The PDK used here is IHP SG13G2 with a modified .lib file: the timing, capacitance and power values were changed, while the .lef, .gds and wire RC files are unchanged. All results below are for the modified .lib, and differ from what the original PDK gives.

[src/rtl/shift_unit_pipe.sv]
// rtl/shift_unit_pipe.sv - pipelined SLL/SRL/SRA/ROR shifter with carry and zero flags
module shift_unit_pipe #(
    parameter int WIDTH = 32,
    parameter int SHW   = $clog2(WIDTH)
) (
    input  logic             clk,
    input  logic             rst_n,
    input  logic             flush,
    input  logic             in_valid,
    output logic             in_ready,
    input  logic [1:0]       in_op,
    input  logic [WIDTH-1:0] in_data,
    input  logic [SHW:0]     in_amt,
    output logic             out_valid,
    input  logic             out_ready,
    output logic [WIDTH-1:0] out_data,
    output logic             out_carry,
    output logic             out_zero
);

    localparam logic [1:0]   OP_SLL = 2'b00;
    localparam logic [1:0]   OP_SRL = 2'b01;
    localparam logic [1:0]   OP_SRA = 2'b10;
    localparam logic [SHW:0] AMT_W  = (SHW+1)'(WIDTH);

    // Stage registers; the last stage is the output register and needs no op/amount.
    logic [SHW-1:0]   valid_q, valid_d;
    logic [SHW-1:0]   carry_q, carry_d;
    logic [WIDTH-1:0] data_q [SHW];
    logic [WIDTH-1:0] data_d [SHW];
    logic [1:0]       op_q   [SHW-1];
    logic [1:0]       op_d   [SHW-1];
    logic [SHW-1:0]   rem_q  [SHW-1];
    logic [SHW-1:0]   rem_d  [SHW-1];
    logic             zero_q, zero_d;

    logic             stall;
    logic             fire;
    logic             cap_sat;
    logic [SHW-1:0]   amt_lo;
    logic [SHW-1:0]   idx_dec;
    logic [SHW-1:0]   idx_neg;
    logic [SHW-1:0]   cap_amt;
    logic [WIDTH-1:0] cap_data;
    logic             cap_carry;

    logic [SHW-1:0]   src_valid;
    logic [SHW-1:0]   src_carry;
    logic [1:0]       src_op   [SHW];
    logic [SHW-1:0]   src_rem  [SHW];
    logic [WIDTH-1:0] src_data [SHW];

    assign stall     = valid_q[SHW-1] && !out_ready;
    assign in_ready  = !stall;
    assign fire      = in_valid && in_ready && !flush;
    assign out_valid = valid_q[SHW-1];
    assign out_data  = data_q[SHW-1];
    assign out_carry = carry_q[SHW-1];
    assign out_zero  = zero_q;

    function automatic logic [WIDTH-1:0] shift_by(input logic [1:0] op,
                                                  input logic [WIDTH-1:0] d,
                                                  input int sh);
        logic signed [WIDTH-1:0] sd;
        sd = d;
        case (op)
            OP_SLL:  shift_by = d << sh;
            OP_SRL:  shift_by = d >> sh;
            OP_SRA:  shift_by = sd >>> sh;
            default: shift_by = (d >> sh) | (d << (WIDTH - sh));
        endcase
    endfunction

    // Capture: normalise the amount (saturating non-rotates) and pick the carry bit up front.
    always_comb begin
        amt_lo    = in_amt[SHW-1:0];
        idx_dec   = amt_lo - SHW'(1);
        idx_neg   = SHW'(0) - amt_lo;
        cap_sat   = in_amt[SHW] && (in_op != 2'b11);
        cap_amt   = cap_sat ? '0 : amt_lo;
        cap_data  = in_data;
        if (cap_sat) begin
            cap_data = (in_op == OP_SRA) ? {WIDTH{in_data[WIDTH-1]}} : '0;
        end
        cap_carry = 1'b0;
        if (in_amt != '0) begin
            case (in_op)
                OP_SLL:  cap_carry = (in_amt > AMT_W) ? 1'b0 : in_data[idx_neg];
                OP_SRL:  cap_carry = (in_amt > AMT_W) ? 1'b0 : in_data[idx_dec];
                OP_SRA:  cap_carry = in_amt[SHW] ? in_data[WIDTH-1] : in_data[idx_dec];
                default: cap_carry = in_data[idx_dec];
            endcase
        end
    end

    // Pipeline advance: stage k shifts by 2^k when the low remaining-amount bit is set.
    always_comb begin
        valid_d   = valid_q;
        carry_d   = carry_q;
        zero_d    = zero_q;
        src_valid = {valid_q[SHW-2:0], fire};
        src_carry = {carry_q[SHW-2:0], cap_carry};
        src_op[0]   = in_op;
        src_rem[0]  = cap_amt;
        src_data[0] = cap_data;
        for (int k = 1; k < SHW; k++) begin
            src_op[k]   = op_q[k-1];
            src_rem[k]  = rem_q[k-1];
            src_data[k] = data_q[k-1];
        end
        for (int k = 0; k < SHW; k++) begin
            data_d[k] = data_q[k];
        end
        for (int k = 0; k < SHW - 1; k++) begin
            op_d[k]  = op_q[k];
            rem_d[k] = rem_q[k];
        end
        if (flush) begin
            valid_d = '0;
        end else if (!stall) begin
            valid_d = src_valid;
            carry_d = src_carry;
            for (int k = 0; k < SHW; k++) begin
                data_d[k] = src_rem[k][0] ? shift_by(src_op[k], src_data[k], 1 << k)
                                          : src_data[k];
            end
            for (int k = 0; k < SHW - 1; k++) begin
                op_d[k]  = src_op[k];
                rem_d[k] = src_rem[k] >> 1;
            end
            zero_d = (data_d[SHW-1] == '0);
        end
    end

    // State registers with asynchronous clear of every stage.
    always_ff @(posedge clk or negedge rst_n) begin
        if (!rst_n) begin
            valid_q <= '0;
            carry_q <= '0;
            zero_q  <= 1'b0;
            for (int k = 0; k < SHW; k++) begin
                data_q[k] <= '0;
            end
            for (int k = 0; k < SHW - 1; k++) begin
                op_q[k]  <= '0;
                rem_q[k] <= '0;
            end
        end else begin
            valid_q <= valid_d;
            carry_q <= carry_d;
            zero_q  <= zero_d;
            for (int k = 0; k < SHW; k++) begin
                data_q[k] <= data_d[k];
            end
            for (int k = 0; k < SHW - 1; k++) begin
                op_q[k]  <= op_d[k];
                rem_q[k] <= rem_d[k];
            end
        end
    end

endmodule

[config.mk]
export PLATFORM = ihp-sg13g2
export DESIGN_NAME = shift_unit_pipe
export DESIGN_NICKNAME = d
export VERILOG_FILES = /design/src/rtl/shift_unit_pipe.sv
export SDC_FILE = /design/constraint.sdc
export NUM_CORES = 1
export LEC_CHECK = 0
export ABC_AREA = 1
export BUFFER_PORTS_ARGS = -buffer_cell sg13g2_buf_1
export CAP_MARGIN = 20
export CORE_UTILIZATION = 55
export CTS_BUF_LIST = sg13g2_buf_8
export CTS_CLUSTER_SIZE = 6
export DETAILED_ROUTE_END_ITERATION = 7
export LIB_FILES = /design/modified/sg13g2_stdcell_typ_1p20V_25C.lib
export PLACE_DENSITY = 0.84
export SLEW_MARGIN = 20
export SYNTH_ARGS = -nofsm -noshare
export SYNTH_HDL_FRONTEND = slang
export SYNTH_SLANG_ARGS = --single-unit
[constraint.sdc]
create_clock -name clk -period 1.5 [get_ports clk]
set_input_delay 0.225 -clock clk [delete_from_list [all_inputs] [get_ports clk]]
set_output_delay 0.225 -clock clk [all_outputs]
set_load 0.01 [all_outputs]
[ihp-sg13g2_excerpts/config.mk]
# From ihp-sg13g2/config.mk (excerpt)
# The design's config.mk overrides what is set with ?=.
export DONT_USE_CELLS += \
sg13g2_lgcp_1 \
sg13g2_sighold \
sg13g2_slgcp_1 \
sg13g2_dfrbp_2
export MIN_ROUTING_LAYER    ?= Metal2
export MAX_ROUTING_LAYER    ?= Metal5
[ihp-sg13g2_excerpts/tech.lef]
# From ihp-sg13g2/lef/sg13g2_tech.lef (excerpt)
LAYER Metal2
  TYPE ROUTING ;
  DIRECTION VERTICAL ;
  PITCH 0.48 ;
  WIDTH 0.20 ;
END Metal2
LAYER Metal3
  TYPE ROUTING ;
  DIRECTION HORIZONTAL ;
  PITCH 0.42 ;
  WIDTH 0.20 ;
END Metal3
LAYER Metal4
  TYPE ROUTING ;
  DIRECTION VERTICAL ;
  PITCH 0.48 ;
  WIDTH 0.20 ;
END Metal4
LAYER Metal5
  TYPE ROUTING ;
  DIRECTION HORIZONTAL ;
  PITCH 0.42 ;
  WIDTH 0.20 ;
END Metal5
# From ihp-sg13g2/lef/sg13g2_stdcell.lef (excerpt)
SITE CoreSite
  CLASS CORE ;
  SIZE 0.48 BY 3.78 ;
END CoreSite
[ihp-sg13g2_excerpts/setRC.tcl]
# From ihp-sg13g2/setRC.tcl (excerpt)
# Resistance in kohm and capacitance in pF, per um of wire. Final timing uses extracted values instead.
set_layer_rc -layer Metal2 -resistance 2.53519E-03 -capacitance 1.69121E-04
set_layer_rc -layer Metal3 -resistance 1.54329E-03 -capacitance 1.82832E-04
set_layer_rc -layer Metal4 -resistance 6.31424E-04 -capacitance 1.66454E-04
set_layer_rc -layer Metal5 -resistance 6.84051E-04 -capacitance 8.57431E-05
set_wire_rc -signal -resistance 2.07259E-03 -capacitance 1.73072E-04
set_wire_rc -clock -resistance 2.48603E-03 -capacitance 1.44812E-04
[ihp-sg13g2_excerpts/modified/cells.lib]
/* modified .lib: these are not the original PDK's values */
/* Excerpt of the modified library that the flow read. Cells: for some kinds of gate, the type with
   the most total area after synthesis (run 1). It also covers part of the worst setup path after
   synthesis (run 1). Some of that path's arcs have their delay table, with only the index points
   near the path's slews and loads. Of an arc's conditions, only those that set its delay on the
   path are kept. The other tables are samples, cut to their first index points. Other cells,
   attributes and tables are omitted. */
/* /design/modified/sg13g2_stdcell_typ_1p20V_25C.lib (modified) */
library (sg13g2_stdcell_typ_1p20V_25C) {
  delay_model : table_lookup;
  capacitive_load_unit (1,pf);
  leakage_power_unit : "1pW";
  time_unit : "1ns";
  voltage_unit : "1V";
  nom_voltage : 1.2;
  power_lut_template (POWER_7x7ds1) {
    variable_1 : input_transition_time;
    variable_2 : total_output_net_capacitance;
  }
  lu_table_template (TIMING_DELAY_7x7ds1) {
    variable_1 : input_net_transition;
    variable_2 : total_output_net_capacitance;
  }
  power_lut_template (passive_POWER_7x1ds1) {
    variable_1 : input_transition_time;
  }
  cell (sg13g2_a21oi_1) {
    area : 9.072;
    cell_leakage_power : 98.4502;
    pin (Y) {
      direction : "output";
      function : "!((A1*A2)+B1)";
      internal_power () {
        related_pin : "B1";
        rise_power (POWER_7x7ds1) {
          index_1 ("0.0186, 0.0966");
          index_2 ("0.001, 0.0234, 0.039");
          values ( \
            "0.0025355, 0.00304138, 0.00299471", \
            "0.00246829, 0.00276001, 0.00281431" \
          );
        }
      }
    }
    pin (A1) {
      direction : "input";
      capacitance : 0.00210974;
      rise_capacitance : 0.00209014;
      fall_capacitance : 0.00212934;
    }
    pin (A2) {
      direction : "input";
      capacitance : 0.00213464;
      rise_capacitance : 0.00216707;
      fall_capacitance : 0.00210221;
    }
    pin (B1) {
      direction : "input";
      capacitance : 0.0020148;
      rise_capacitance : 0.00206416;
      fall_capacitance : 0.00196545;
    }
  }
  cell (sg13g2_a22oi_1) {
    area : 10.8486;
    pin (Y) {
      direction : "output";
      function : "!((A1*A2)+(B1*B2))";
      timing () {
        related_pin : "A2";
        timing_sense : negative_unate;
        timing_type : combinational;
        when : "(A1 * B1)";
        cell_rise (TIMING_DELAY_7x7ds1) {
          index_1 ("0.0186, 0.0966");
          index_2 ("0.001, 0.0234");
          values ( \
            "0.0411322, 0.128754", \
            "0.0612629, 0.151387" \
          );
        }
      }
    }
    pin (A1) {
      direction : "input";
      capacitance : 0.00217253;
      rise_capacitance : 0.0021564;
      fall_capacitance : 0.00218865;
    }
    pin (A2) {
      direction : "input";
      capacitance : 0.00216698;
      rise_capacitance : 0.00220294;
      fall_capacitance : 0.00213103;
    }
    pin (B1) {
      direction : "input";
      capacitance : 0.00212651;
      rise_capacitance : 0.00222253;
      fall_capacitance : 0.00203049;
    }
    pin (B2) {
      direction : "input";
      capacitance : 0.00211077;
      rise_capacitance : 0.00215515;
      fall_capacitance : 0.0020664;
    }
  }
  cell (sg13g2_and2_1) {
    area : 9.072;
    cell_leakage_power : 107.336;
    pin (X) {
      direction : "output";
      function : "(A*B)";
      timing () {
        related_pin : "A";
        timing_sense : positive_unate;
        timing_type : combinational;
        cell_rise (TIMING_DELAY_7x7ds1) {
          index_1 ("0.0186, 0.0966");
          index_2 ("0.001, 0.0234, 0.039");
          values ( \
            "0.0444193, 0.0905049, 0.119786", \
            "0.0659864, 0.112724, 0.141954" \
          );
        }
      }
    }
    pin (A) {
      direction : "input";
      capacitance : 0.00216118;
      rise_capacitance : 0.00216271;
      fall_capacitance : 0.00215963;
    }
    pin (B) {
      direction : "input";
      capacitance : 0.0021557;
      rise_capacitance : 0.00220107;
      fall_capacitance : 0.00211033;
    }
  }
  cell (sg13g2_buf_1) {
    area : 7.2576;
    cell_leakage_power : 54.0553;
    pin (X) {
      direction : "output";
      function : "A";
    }
    pin (A) {
      direction : "input";
      capacitance : 0.00239919;
      rise_capacitance : 0.00243029;
      fall_capacitance : 0.00236809;
    }
  }
  cell (sg13g2_buf_8) {
    area : 23.5872;
    pin (X) {
      direction : "output";
      function : "A";
      timing () {
        related_pin : "A";
        timing_sense : positive_unate;
        timing_type : combinational;
        cell_rise (TIMING_DELAY_7x7ds1) {
          index_1 ("0.0186, 0.0966, 0.174");
          index_2 ("0.001, 0.1872");
          values ( \
            "0.0458137, 0.105543", \
            "0.0768164, 0.13751", \
            "0.0969863, 0.15929" \
          );
        }
      }
    }
    pin (A) {
      direction : "input";
      capacitance : 0.00907973;
      rise_capacitance : 0.00923138;
      fall_capacitance : 0.00892808;
    }
  }
  cell (sg13g2_dfrbpq_1) {
    area : 48.9888;
    cell_leakage_power : 408.413;
    pin (Q) {
      direction : "output";
      function : "IQ";
      timing () {
        related_pin : "CLK";
        timing_sense : non_unate;
        timing_type : rising_edge;
        cell_rise (TIMING_DELAY_7x7ds1) {
          index_1 ("0.0186, 0.0966, 0.174");
          index_2 ("0.001, 0.0234");
          values ( \
            "0.0922241, 0.130718", \
            "0.114391, 0.153224", \
            "0.129536, 0.168297" \
          );
        }
      }
    }
    pin (CLK) {
      direction : "input";
      capacitance : 0.00196647;
      rise_capacitance : 0.00210824;
      fall_capacitance : 0.00180108;
      internal_power () {
        rise_power (passive_POWER_7x1ds1) {
          index_1 ("0.0186, 0.0966, 0.174");
          values ( \
            "0.0143608, 0.0138587, 0.013893" \
          );
        }
      }
    }
    pin (D) {
      direction : "input";
      capacitance : 0.00100793;
      rise_capacitance : 0.00100077;
      fall_capacitance : 0.0010151;
    }
    pin (RESET_B) {
      direction : "input";
      capacitance : 0.00361153;
      rise_capacitance : 0.00361858;
      fall_capacitance : 0.00360565;
    }
    ff (IQ,IQN) {
      clear : "RESET_B'";
      clocked_on : "CLK";
      next_state : "D";
    }
  }
  cell (sg13g2_inv_1) {
    area : 5.4432;
    cell_leakage_power : 32.7617;
    pin (Y) {
      direction : "output";
      function : "!(A)";
    }
    pin (A) {
      direction : "input";
      capacitance : 0.00283878;
      rise_capacitance : 0.00289001;
      fall_capacitance : 0.00278755;
    }
  }
  cell (sg13g2_inv_4) {
    area : 10.8864;
    pin (Y) {
      direction : "output";
      function : "!(A)";
      timing () {
        related_pin : "A";
        timing_sense : negative_unate;
        timing_type : combinational;
        cell_fall (TIMING_DELAY_7x7ds1) {
          index_1 ("0.0186, 0.0966");
          index_2 ("0.001, 0.0936");
          values ( \
            "0.0152887, 0.0677874", \
            "0.0300615, 0.110616" \
          );
        }
      }
    }
    pin (A) {
      direction : "input";
      capacitance : 0.0111089;
      rise_capacitance : 0.0113081;
      fall_capacitance : 0.0109096;
    }
  }
  cell (sg13g2_mux2_1) {
    area : 18.144;
    cell_leakage_power : 113.316;
    pin (X) {
      direction : "output";
      function : "(!S*A0)+(S*A1)";
      timing () {
        related_pin : "A0";
        timing_sense : positive_unate;
        timing_type : combinational;
        cell_rise (TIMING_DELAY_7x7ds1) {
          index_1 ("0.0186, 0.0966, 0.174");
          index_2 ("0.001, 0.0234");
          values ( \
            "0.0505456, 0.0957274", \
            "0.0732667, 0.118661", \
            "0.0887282, 0.134694" \
          );
        }
      }
    }
    pin (A0) {
      direction : "input";
      capacitance : 0.00261372;
      rise_capacitance : 0.00265363;
      fall_capacitance : 0.0025738;
    }
    pin (A1) {
      direction : "input";
      capacitance : 0.00271153;
      rise_capacitance : 0.00275129;
      fall_capacitance : 0.00267178;
    }
    pin (S) {
      direction : "input";
      capacitance : 0.00474729;
      rise_capacitance : 0.00479079;
      fall_capacitance : 0.00470379;
    }
  }
  cell (sg13g2_nand2_1) {
    area : 7.2576;
    cell_leakage_power : 54.4346;
    pin (Y) {
      direction : "output";
      function : "!(A*B)";
      timing () {
        related_pin : "A";
        timing_sense : negative_unate;
        timing_type : combinational;
        cell_fall (TIMING_DELAY_7x7ds1) {
          index_1 ("0.0186, 0.0966, 0.174");
          index_2 ("0.001, 0.0234, 0.039");
          values ( \
            "0.0274359, 0.112969, 0.170974", \
            "0.0481674, 0.150695, 0.209461", \
            "0.0598532, 0.18309, 0.245873" \
          );
        }
      }
    }
    pin (A) {
      direction : "input";
      capacitance : 0.00294365;
      rise_capacitance : 0.00298619;
      fall_capacitance : 0.0029011;
    }
    pin (B) {
      direction : "input";
      capacitance : 0.00303768;
      rise_capacitance : 0.00315795;
      fall_capacitance : 0.0029174;
    }
  }
  cell (sg13g2_nor2_1) {
    area : 7.2576;
    cell_leakage_power : 45.6079;
    pin (Y) {
      direction : "output";
      function : "!(A+B)";
      timing () {
        related_pin : "B";
        timing_sense : negative_unate;
        timing_type : combinational;
        cell_fall (TIMING_DELAY_7x7ds1) {
          index_1 ("0.0186, 0.0966, 0.174");
          index_2 ("0.001, 0.0234");
          values ( \
            "0.0151377, 0.050881", \
            "0.0298056, 0.0826489", \
            "0.0376351, 0.106368" \
          );
        }
      }
    }
    pin (A) {
      direction : "input";
      capacitance : 0.00279743;
      rise_capacitance : 0.00277121;
      fall_capacitance : 0.00282365;
    }
    pin (B) {
      direction : "input";
      capacitance : 0.00268554;
      rise_capacitance : 0.00275335;
      fall_capacitance : 0.00261771;
    }
  }
  cell (sg13g2_nor2_2) {
    area : 10.8864;
    pin (Y) {
      direction : "output";
      function : "!(A+B)";
      timing () {
        related_pin : "B";
        timing_sense : negative_unate;
        timing_type : combinational;
        cell_rise (TIMING_DELAY_7x7ds1) {
          index_1 ("0.0186, 0.0966");
          index_2 ("0.001, 0.0234, 0.039");
          values ( \
            "0.021432, 0.0685289, 0.100033", \
            "0.0355936, 0.091937, 0.124148" \
          );
        }
      }
    }
    pin (A) {
      direction : "input";
      capacitance : 0.00533905;
      rise_capacitance : 0.00529699;
      fall_capacitance : 0.00538112;
    }
    pin (B) {
      direction : "input";
      capacitance : 0.00515597;
      rise_capacitance : 0.00529103;
      fall_capacitance : 0.00502091;
    }
  }
  cell (sg13g2_o21ai_1) {
    area : 9.072;
    cell_leakage_power : 105.111;
    pin (Y) {
      direction : "output";
      function : "!((A1+A2)*B1)";
      timing () {
        related_pin : "A1";
        timing_sense : negative_unate;
        timing_type : combinational;
        cell_rise (TIMING_DELAY_7x7ds1) {
          index_1 ("0.0186, 0.0966");
          index_2 ("0.001, 0.0234");
          values ( \
            "0.0394365, 0.13194", \
            "0.0562555, 0.151059" \
          );
        }
      }
      internal_power () {
        related_pin : "B1";
        rise_power (POWER_7x7ds1) {
          index_1 ("0.0186, 0.0966");
          index_2 ("0.001, 0.0234");
          values ( \
            "0.00231303, 0.00301445", \
            "0.00210356, 0.00269209" \
          );
        }
      }
    }
    pin (A1) {
      direction : "input";
      capacitance : 0.00256238;
      rise_capacitance : 0.00263278;
      fall_capacitance : 0.00249198;
    }
    pin (A2) {
      direction : "input";
      capacitance : 0.00253886;
      rise_capacitance : 0.00268093;
      fall_capacitance : 0.00239678;
    }
    pin (B1) {
      direction : "input";
      capacitance : 0.00243932;
      rise_capacitance : 0.00250771;
      fall_capacitance : 0.00237093;
    }
  }
}
The following results are with the modified .lib, not the original.
* Word level (Yosys, flattened, before mapping)
Index checks and enable logic that the tools add are counted.
** Cells by class
- $add $sub $neg :: 2
- Magnitude comparators :: 3
- Equal/unequal tests :: 12
- Mux-type cells :: 26
- Bitwise logic cells :: 7
- Reductions and logical operators :: 15
** Operators with widths (count)
- 32-bit case mux with 3 select lines :: 5
- 32-bit 2-to-1 mux :: 9
- 32-bit logical NOT :: 1
- 16-bit by 32-bit bitwise OR with 32-bit output :: 1
- 24-bit by 32-bit bitwise OR with 32-bit output :: 1
- 28-bit by 32-bit bitwise OR with 32-bit output :: 1
- 30-bit by 32-bit bitwise OR with 32-bit output :: 1
- 31-bit by 32-bit bitwise OR with 32-bit output :: 1
- 5-bit 2-to-1 mux :: 3
- 5-bit by 6-bit less-than comparator with 1-bit output, second input constant :: 2
- 1-bit binary-select mux with 5-bit select :: 2
- 2-bit by 1-bit == test with 1-bit output, second input constant :: 5
- 2-bit == test, second input constant :: 5
- 2-bit logical NOT :: 5
- 6-bit > comparator, second input constant :: 1
- 1-bit 2-to-1 mux :: 6
- 6-bit nonzero test :: 1
- 1-bit by 5-bit subtractor with 5-bit output, first input constant :: 1
- 5-bit by 1-bit subtractor with 5-bit output, second input constant :: 1
- 1-bit logical AND :: 4
- 2-bit inequality test, second input constant :: 2
- 1-bit logical NOT :: 3
- 1-bit case mux with 3 select lines :: 1
- 1-bit inverter :: 2
- 2-bit AND reduction :: 1
** Word-level totals
- Flip-flop bits (word level) :: 189
- Input bits :: 45
- Output and inout port bits :: 36
- Word-level logic and storage cells :: 81

* Depth between registers and ports, before layout
Gate-level depths: netlist (run 1).
- Depth in word-level cells :: 7
- Depth in mapped cells :: 12

* Least setup slack after synthesis (run 1)
OpenSTA, ideal clock, no wires.
- Path type :: input to register
- Start :: input in_op[1]
- End :: register data_q[139] (netlist bit)
- Setup time :: 0.069 ns
- Arrival time :: 0.729 ns
- Path slack :: 0.702 ns
- Cell stages on the path :: 11
- Path through :: inv_2 o21ai_1 buf_2 inv_4 nor2_2 buf_8 buf_2 nand2_1 a22oi_1 nor2_1 a21oi_2
** On the way
- Longest elaborated chain between the ends :: 6
- Elaborated cells between the ends (all ways) :: 11
- Those cells by class :: 3 x eq/ne; 5 x mux; 1 x bitwise; 2 x reduce/logical
** RTL lines
- start: declaration :: line 11 : input logic [1:0] in_op,
- 2-bit == test / 2-bit inequality test (equally long branches) :: line 66, 83, 79
- 32-bit 2-to-1 mux / 1-bit logical AND (equally long branches) :: line 83, 79
- 32-bit 2-to-1 mux :: line 82 : if (cap_sat) begin
- 31-bit by 32-bit bitwise OR with 32-bit output :: line 70 : default: shift_by = (d >> sh) | (d << (WIDTH - sh));
- 32-bit case mux with 3 select lines :: line 66 : case (op)
- 32-bit 2-to-1 mux (*) :: line 124 : data_d[k] = src_rem[k][0] ? shift_by(src_op[k], src_data[k], 1 << k)
- end signal: indexed assignment :: line 153 : data_q[k] <= data_d[k];
- end: declaration :: line 29 : logic [WIDTH-1:0] data_q [SHW];
Every way passes the cells marked *; elsewhere a longest branch is shown, timed or not.
A chain may end at the register's enable or synchronous reset.

* Worst setup path after layout (run 1)
- Start :: input in_amt[5]
- End :: register data_q[142] (netlist bit)
** On the way
- Longest elaborated chain between the ends :: 5
- Elaborated cells between the ends (all ways) :: 6
- Those cells by class :: 4 x mux; 1 x bitwise; 1 x reduce/logical
** RTL lines
- start: declaration :: line 13 : input logic [SHW:0] in_amt,
- 1-bit logical AND (*) :: line 79 : cap_sat = in_amt[SHW] && (in_op != 2'b11);
- 32-bit 2-to-1 mux :: line 82
- 31-bit by 32-bit bitwise OR with 32-bit output :: line 70
- 32-bit case mux with 3 select lines :: line 66
- 32-bit 2-to-1 mux (*) :: line 124
Marked as above.

* The excerpt's cells in the synthesized netlist (run 1)
** Cells by type
- dfrbpq_1 :: count 189, area 9258.9 sq um
- a21oi_1 :: count 230, area 2086.6 sq um
- o21ai_1 :: count 211, area 1914.2 sq um
- a22oi_1 :: count 137, area 1486.3 sq um
- inv_1 :: count 163, area 887.2 sq um
- nor2_1 :: count 110, area 798.3 sq um
- buf_1 :: count 90, area 653.2 sq um
- nand2_1 :: count 73, area 529.8 sq um
- buf_8 :: count 11, area 259.5 sq um
- mux2_1 :: count 10, area 181.4 sq um
- nor2_2 :: count 8, area 87.1 sq um
- and2_1 :: count 6, area 54.4 sq um
- inv_4 :: count 5, area 54.4 sq um
- other types (15) :: count 150, area 1743.6 sq um
- total :: count 1393, area 19995.0 sq um

* Worst setup path after synthesis (run 1), arc by arc
OpenSTA, ideal clock, no wires.
** Start of the path
- Path type :: input to register
- Input arrival :: 0.2250 ns
** Arcs
- inv_2 :: pins A to Y, edge in and out rise to fall, input transition 0.0000 ns, load capacitance 0.0087 pF, cell delay 0.0200 ns
- o21ai_1 :: pins A1 to Y, edge in and out fall to rise, input transition 0.0153 ns, load capacitance 0.0028 pF, cell delay 0.0462 ns
- buf_2 :: pins A to X, edge in and out rise to rise, input transition 0.0381 ns, load capacitance 0.0166 pF, cell delay 0.0733 ns
- inv_4 :: pins A to Y, edge in and out rise to fall, input transition 0.0376 ns, load capacitance 0.0202 pF, cell delay 0.0312 ns
- nor2_2 :: pins B to Y, edge in and out fall to rise, input transition 0.0232 ns, load capacitance 0.0092 pF, cell delay 0.0398 ns
- buf_8 :: pins A to X, edge in and out rise to rise, input transition 0.0395 ns, load capacitance 0.0292 pF, cell delay 0.0632 ns
- buf_2 :: pins A to X, edge in and out rise to rise, input transition 0.0237 ns, load capacitance 0.0299 pF, cell delay 0.0843 ns
- nand2_1 :: pins A to Y, edge in and out rise to fall, input transition 0.0584 ns, load capacitance 0.0021 pF, cell delay 0.0428 ns
- a22oi_1 :: pins A2 to Y, edge in and out fall to rise, input transition 0.0298 ns, load capacitance 0.0028 pF, cell delay 0.0509 ns
- nor2_1 :: pins B to Y, edge in and out rise to fall, input transition 0.0462 ns, load capacitance 0.0038 pF, cell delay 0.0256 ns
- a21oi_2 :: pins B1 to Y, edge in and out fall to rise, input transition 0.0186 ns, load capacitance 0.0010 pF, cell delay 0.0269 ns
** End of the path
- Arrival time :: 0.7292 ns
- Data required time :: 1.4312 ns
- Path slack :: 0.7020 ns

The following results are with the modified .lib, not the original.
==> flow_summary.yaml, run 1 <==
critical_path:
  end_kind: "flip-flop"
  rr_worst_depth: 10
  regToRegSetupSlack_ns: 0.51
  r2r_start: "rem_q[0]"
  startpoint: "in_amt[5]"
  r2r-end: "out_zero"
  cp_max_fo: 8
  required_ns: 1.68
  startpoint_type: "input port"
  crit_type: "in2reg"
  arrival_ns: 1.19
drt:
  first_iter_violations: 1018
  route.detailed.drc: 0
  highest_layer: "Metal5"
  wirelength_um: 41900
  routed_via_density: 7.04
  final_antenna_net_count: 0
  metal4_length_um: 4430
  wl_metal3_um: 17700
  metal2Wirelength_um: 19700
  firstDrtPassIters: 5
  via_count: 11000
  routedWlPerCell_um: 26.8
timing:
  clock.fmax_mhz: 981
  rsz0062_at_grt: "false"
  layout_min_cycle_time_ns: 1.02
  max_slew_margin: 0.893
  maxSlewViolCount: 0
  setup_violations: 0
  fin_skew_ns: 0.00618
  finalHoldViolCount: 0
  fin_crit_sh: 0.679
  worst_pin_slew_ns: 0.269
  setup_tns_ns: 0
  drv_fanout: 1
layout:
  syn_to_final_growth_pct: 8.69
  drive_above_1_share: 0.0736
  fin_nets: 1607
  final_cell_mix: "buf_1, a21oi_1, o21ai_1"
  final_common_cell: "buf_1"
  n_antenna_cell: 0
  final_cells: 1563
power:
  power.density_nw_per_um2: 757
  peakVddDrop_mv: 13.4
  p_leak_uw: 0.717
synthesis:
  synth_top_area_frac: 0.463
  yosysTopAreaCell: "dfrbpq_1"
  yosysSeqAreaShare: 0.463
  synthFlopType: "dfrbpq_1"
  syn_area_per_cell_um2: 14.4
  synth_cells: 1393
  yosysUniqueCellTypes: 28
  ys_ff_latch: 189
  synth.area.top_cells: "dfrbpq_1, a21oi_1, o21ai_1, a22oi_1, inv_1"
  synth_warnings: 1
  syn_area_um2: 20000
  synth_nets: 1438
clocking:
  postCtsSetupBuffers: 0
  cts-root-buf: "buf_8"
  cts_max_level: 5
  cts_buffers: 49
  clkTransAtPathRegs_ns: 0.02
  cts_resized: 0
  cts_hold_buf: 0
  clock_sinks: 189
  cts_tree: "built"
  insertion_delay_ns: 0.25
  ctsLongestPathBuffers: 3
place:
  dp.cells: 1511
  gp_congestion: 0.591
  hpwlAfterDp_um: 33000
  numPortBuffers: 80
worst_hold_path:
  worstHoldStart: "flush"
  hold_path.class: "in2reg"
  hold_end: "valid_q[4]"
  hold_path_depth: 2
die:
  die_x_um: 226
  core_area_um2: 35900
  n_tap_cell: 0
  start_util: 0.557
  dieArea_um2: 50900
  ios: 81
  rows: 50
  die_h_um: 226
global_route:
  antenna_found_initial: 0
  gr-usage-all-layers: 0.109
  grt-ovfl-total: 0
  grt_max_degree: 17
  grt_pass1_vias: 10500
  grt_pass1_wl_um: 67000
job:
  cap_violations: 0
run_status:
  violations: "fanout limit"
  outcome: "finished with violations"
[cell type report]
cell class	instances	area, um2
Clock buffer	49	1160
Timing Repair Buffer	262	1960
Inverter	173	978
Multi-Input combinational cell	887	8370
Sequential cell	189	9260
Fill cell	1898	14200
Clock inverter	3	16.3
[Yosys cell counts, types with 16 or more instances]
cell	count
a21oi_1	230
o21ai_1	211
dfrbpq_1	189
inv_1	163
a22oi_1	137
nor2_1	110
buf_1	90
nand2_1	73
buf_2	32
a21oi_2	30
nand3_1	27
a221oi_1	16
[flip-flops by register name, indices dropped and copies added, names as in the netlist]
name and count:
carry_q 5, data_q 128, op_q 8, out_data 32, out_zero 1, rem_q 10, valid_q 5
[critical path: stages]
cell and delay, ns:
buf_1 0.09, nand4_1 0.27, inv_2 0.07, buf_1 0.12, buf_1 0.13, buf_1 0.13, a21oi_1 0.05, o21ai_1 0.06
nor2_1 0.04, a21oi_2 0.03
[how the worst max path moves through the flow]
stage | cells past startpoint | endpoint | slack, ns
2_1_floorplan | 11 | data_q[139] | 0.70
3_3_place_gp | 11 | data_q[142] | 0.34
3_5_place_dp | 10 | data_q[141] | 0.27
4_1_cts | 8 | data_q[140] | 0.51
5_1_grt | 10 | data_q[141] | 0.40
6_report | 10 | data_q[142] | 0.48
[power breakdown]
part	internal [uW]	switching, uW	total (uW)
Combinational	869	1340	2210
Clock	2160	1260	3420
Sequential	10400	467	10800
Total	13400	3070	16500
[per-stage QoR]
| step | worst slack (ns) | power, uW | cell area [um2] | hold WS (ns) | util |
|---|---|---|---|---|---|
| CTS | 0.509 | 16500 | 21700 | 0.0598 | 0.605 |
| global route | 0.401 | 17000 | 21700 | 0.0529 | 0.605 |
| detailed placement | 0.272 | 13000 | 20600 | 0.167 | 0.572 |
| finish | 0.481 | 16500 | 21700 | 0.0768 | 0.605 |
| floorplan | 0.702 | 12200 | 20000 | 0.158 | - |
| global placement | 0.337 | 12900 | 20600 | 0.167 | 0.572 |
[cell families (layout without fill, tap and decap cells)]
group / count (synthesis) / in the layout / synth area share
compound gates: 624 / 624 / 0.308
buf+inv: 317 / 487 / 0.119
simple gates: 253 / 253 / 0.101
flops: 189 / 189 / 0.463
mux: 10 / 10 / 0.00907
[layer usage]
layer,track usage,vias to the layer above
Metal3,0.161,639
Metal2,0.268,5045
Metal1,-,5304
Metal4,0.0220,22
Metal5,0,-
Power figures use the tool's default switching activity.
==> inputs of run 2 (changes only) <==
ABC_AREA = 0   (was 1)
PLACE_DENSITY = 0.86   (was 0.84)
clock period = 0.9 ns   (was 1.5 ns; I/O delays follow)
The following results are with the modified .lib, not the original.
==> flow_summary.yaml, run 2 <==
run_status:
  outcome: "finished with violations"
  violations: "fanout limit, setup timing"
global_route:
  antenna_found_initial: 0
  grt_pass1_wl_um: 68900
  grt-ovfl-total: 0
  grt_pass1_vias: 10800
  grt_max_degree: 17
  gr-usage-all-layers: 0.108
drt:
  first_iter_violations: 922
  firstDrtPassIters: 5
  final_antenna_net_count: 0
  routed_via_density: 6.86
  routedWlPerCell_um: 25.4
  wirelength_um: 43200
  via_count: 11700
  route.detailed.drc: 0
layout:
  syn_to_final_growth_pct: 15.5
  n_antenna_cell: 0
  final_cells: 1702
  top_register: "data_q"
  final_cell_mix: "o21ai_1, buf_1, nand2_1"
  drive_above_1_share: 0.0817
  postLayoutCoreUtil: 0.654
  fin_nets: 1746
  fillCellCount: 1763
  final_common_cell: "o21ai_1"
  largest_reg_flops: 128
clocking:
  cts-root-buf: "buf_8"
  clock_sinks: 189
  insertion_delay_ns: 0.25
  cts_tree: "built"
  ctsLongestPathBuffers: 3
  cts_max_level: 5
  clkTransAtPathRegs_ns: 0.02
  cts_buffers: 49
synthesis:
  synth_commonest_cells: "o21ai_1, nand2_1, dfrbpq_1, buf_1, nand3_1"
  ys_ff_latch: 189
  yosysTopAreaCell: "dfrbpq_1"
  syn_area_per_cell_um2: 14.4
  syn_area_um2: 20700
  yosysSeqAreaShare: 0.447
  synth.area.top_cells: "dfrbpq_1, o21ai_1, nand2_1, buf_1, mux2_1"
  synth_top_area_frac: 0.447
  synth_nets: 1485
  synth_warnings: 1
  synth_cells: 1440
  yosysMostFrequentCell: "o21ai_1"
  synthFlopType: "dfrbpq_1"
  yosysUniqueCellTypes: 34
power:
  cell_internal_pwr_uw: 23500
  netSwitchingPower_uw: 5750
  power.density_nw_per_um2: 1220
  p_leak_uw: 0.667
  design_power_total_uw: 29300
  switching_share: 0.197
  peakVddDrop_mv: 27.1
  p_comb_frac: 0.159
  pwr-share-clk: 0.196
  seqPwrFrac: 0.645
timing:
  setup_violations: 1
  fin_skew_ns: 0.00592
  fin_crit_sh: 1.00
  layout_min_cycle_time_ns: 0.900
  max_slew_margin: 0.920
  finalHoldViolCount: 0
  rsz0062_at_grt: "true"
  drv_fanout: 1
  setup_tns_ns: -0.000423
  worst_pin_slew_ns: 0.200
  maxSlewViolCount: 0
  clock.fmax_mhz: 1110
  layout_setup_ws_ns: -0.000423
die:
  n_tap_cell: 0
  dieArea_um2: 52500
  start_util: 0.567
  rows: 50
  core_area_um2: 36600
  die_x_um: 229
  ios: 81
  die_h_um: 229
critical_path:
  arrival_ns: 1.08
  cp_max_fo: 5
  crit_type: "reg2reg"
  end_kind: "flip-flop"
  required_ns: 1.08
  startpoint_type: "flip-flop"
place:
  hpwlAfterDp_um: 33900
  numPortBuffers: 80
  place_ws_ns: -0.0923
  gp_congestion: 0.551
  dp.cells: 1644
worst_hold_path:
  hold_path.class: "in2reg"
job:
  cap_violations: 0
## run 2: worst max-delay path, cell delays in order (launching register included)
cell and delay (ns):
dfrbpq_2 0.10, nor2b_2 0.06, inv_4 0.03, nand2b_2 0.11, a221oi_1 0.13, nand3_1 0.13, nor4_2 0.12, nand3_1 0.10
o21ai_1 0.05
## run 2: stage by stage
stage	cell area (um2)	hold slack, ns
after floorplan	20700	0.155
after global placement	22600	0.161
after detailed placement	22700	0.165
after CTS	23900	0.0432
after global routing	23900	0.0523
final	23900	0.0648
## run 2: repair_timing
item / 4_1_cts / 5_1_grt
endpoints found under the hold margin: 1 / 0
endpoints found under the setup margin: 1 / 66
pin swaps: 0 / 7
setup buffers: 2 / 3
hold buffers: 1 / 0
gates resized for setup: 0 / 6
## run 2: path summary, 6_finish.rpt
kind | startpoint | end | slack, ns | depth (start not counted)
worst min-delay path | in_data[2] | data_q[131] | 0.06 | 3
max in group asynchronous | rst_n | data_q[59] | 0.46 | 4
min in group asynchronous | rst_n | out_data[12] | 0.14 | 2
worst max register to register | valid_q[4] | out_zero | -0.0004 | 8
worst min register to register | out_data[12] | out_data[12] | 0.16 | 2
worst max-delay path | valid_q[4] | out_zero | -0.0004 | 8
## run 2: cells by family after synthesis
group / Yosys count / share of synthesized area
compound gates: 501 / 0.231
xor+xnor: 4 / 0.00280
buf+inv: 193 / 0.0716
flops: 189 / 0.447
mux: 46 / 0.0422
simple gates: 507 / 0.205
## run 2: power by group through the flow
| stage | registers [uW] | clock network [uW] | logic, uW |
|---|---|---|---|
| 2_1_floorplan | 18400 | 0 | 3220 |
| 3_3_place_gp | 18900 | 0 | 4350 |
| 3_5_place_dp | 19000 | 0 | 4550 |
| 4_1_cts | 18900 | 5770 | 4590 |
| 5_1_grt | 19100 | 6110 | 5170 |
| 6_report | 18900 | 5730 | 4650 |
## run 2: layout make-up
type / count / area, um2 / share of cell area
inverter: 25 / 142 / 0.00592
clock inverter: 3 / 16.3 / 0.000683
clock buffer: 49 / 1160 / 0.0483
sequential: 189 / 9260 / 0.387
multi-input combinational: 1058 / 10000 / 0.419
timing repair buffer: 378 / 3330 / 0.139
## run 2: routing by layer
metal   wire length [um]  vias up  GRT usage
Metal1                 -     5705          -
Metal2             21900     5255      0.287
Metal3             17000      687      0.150
Metal5               127        -          0
Metal4              4090       21     0.0118
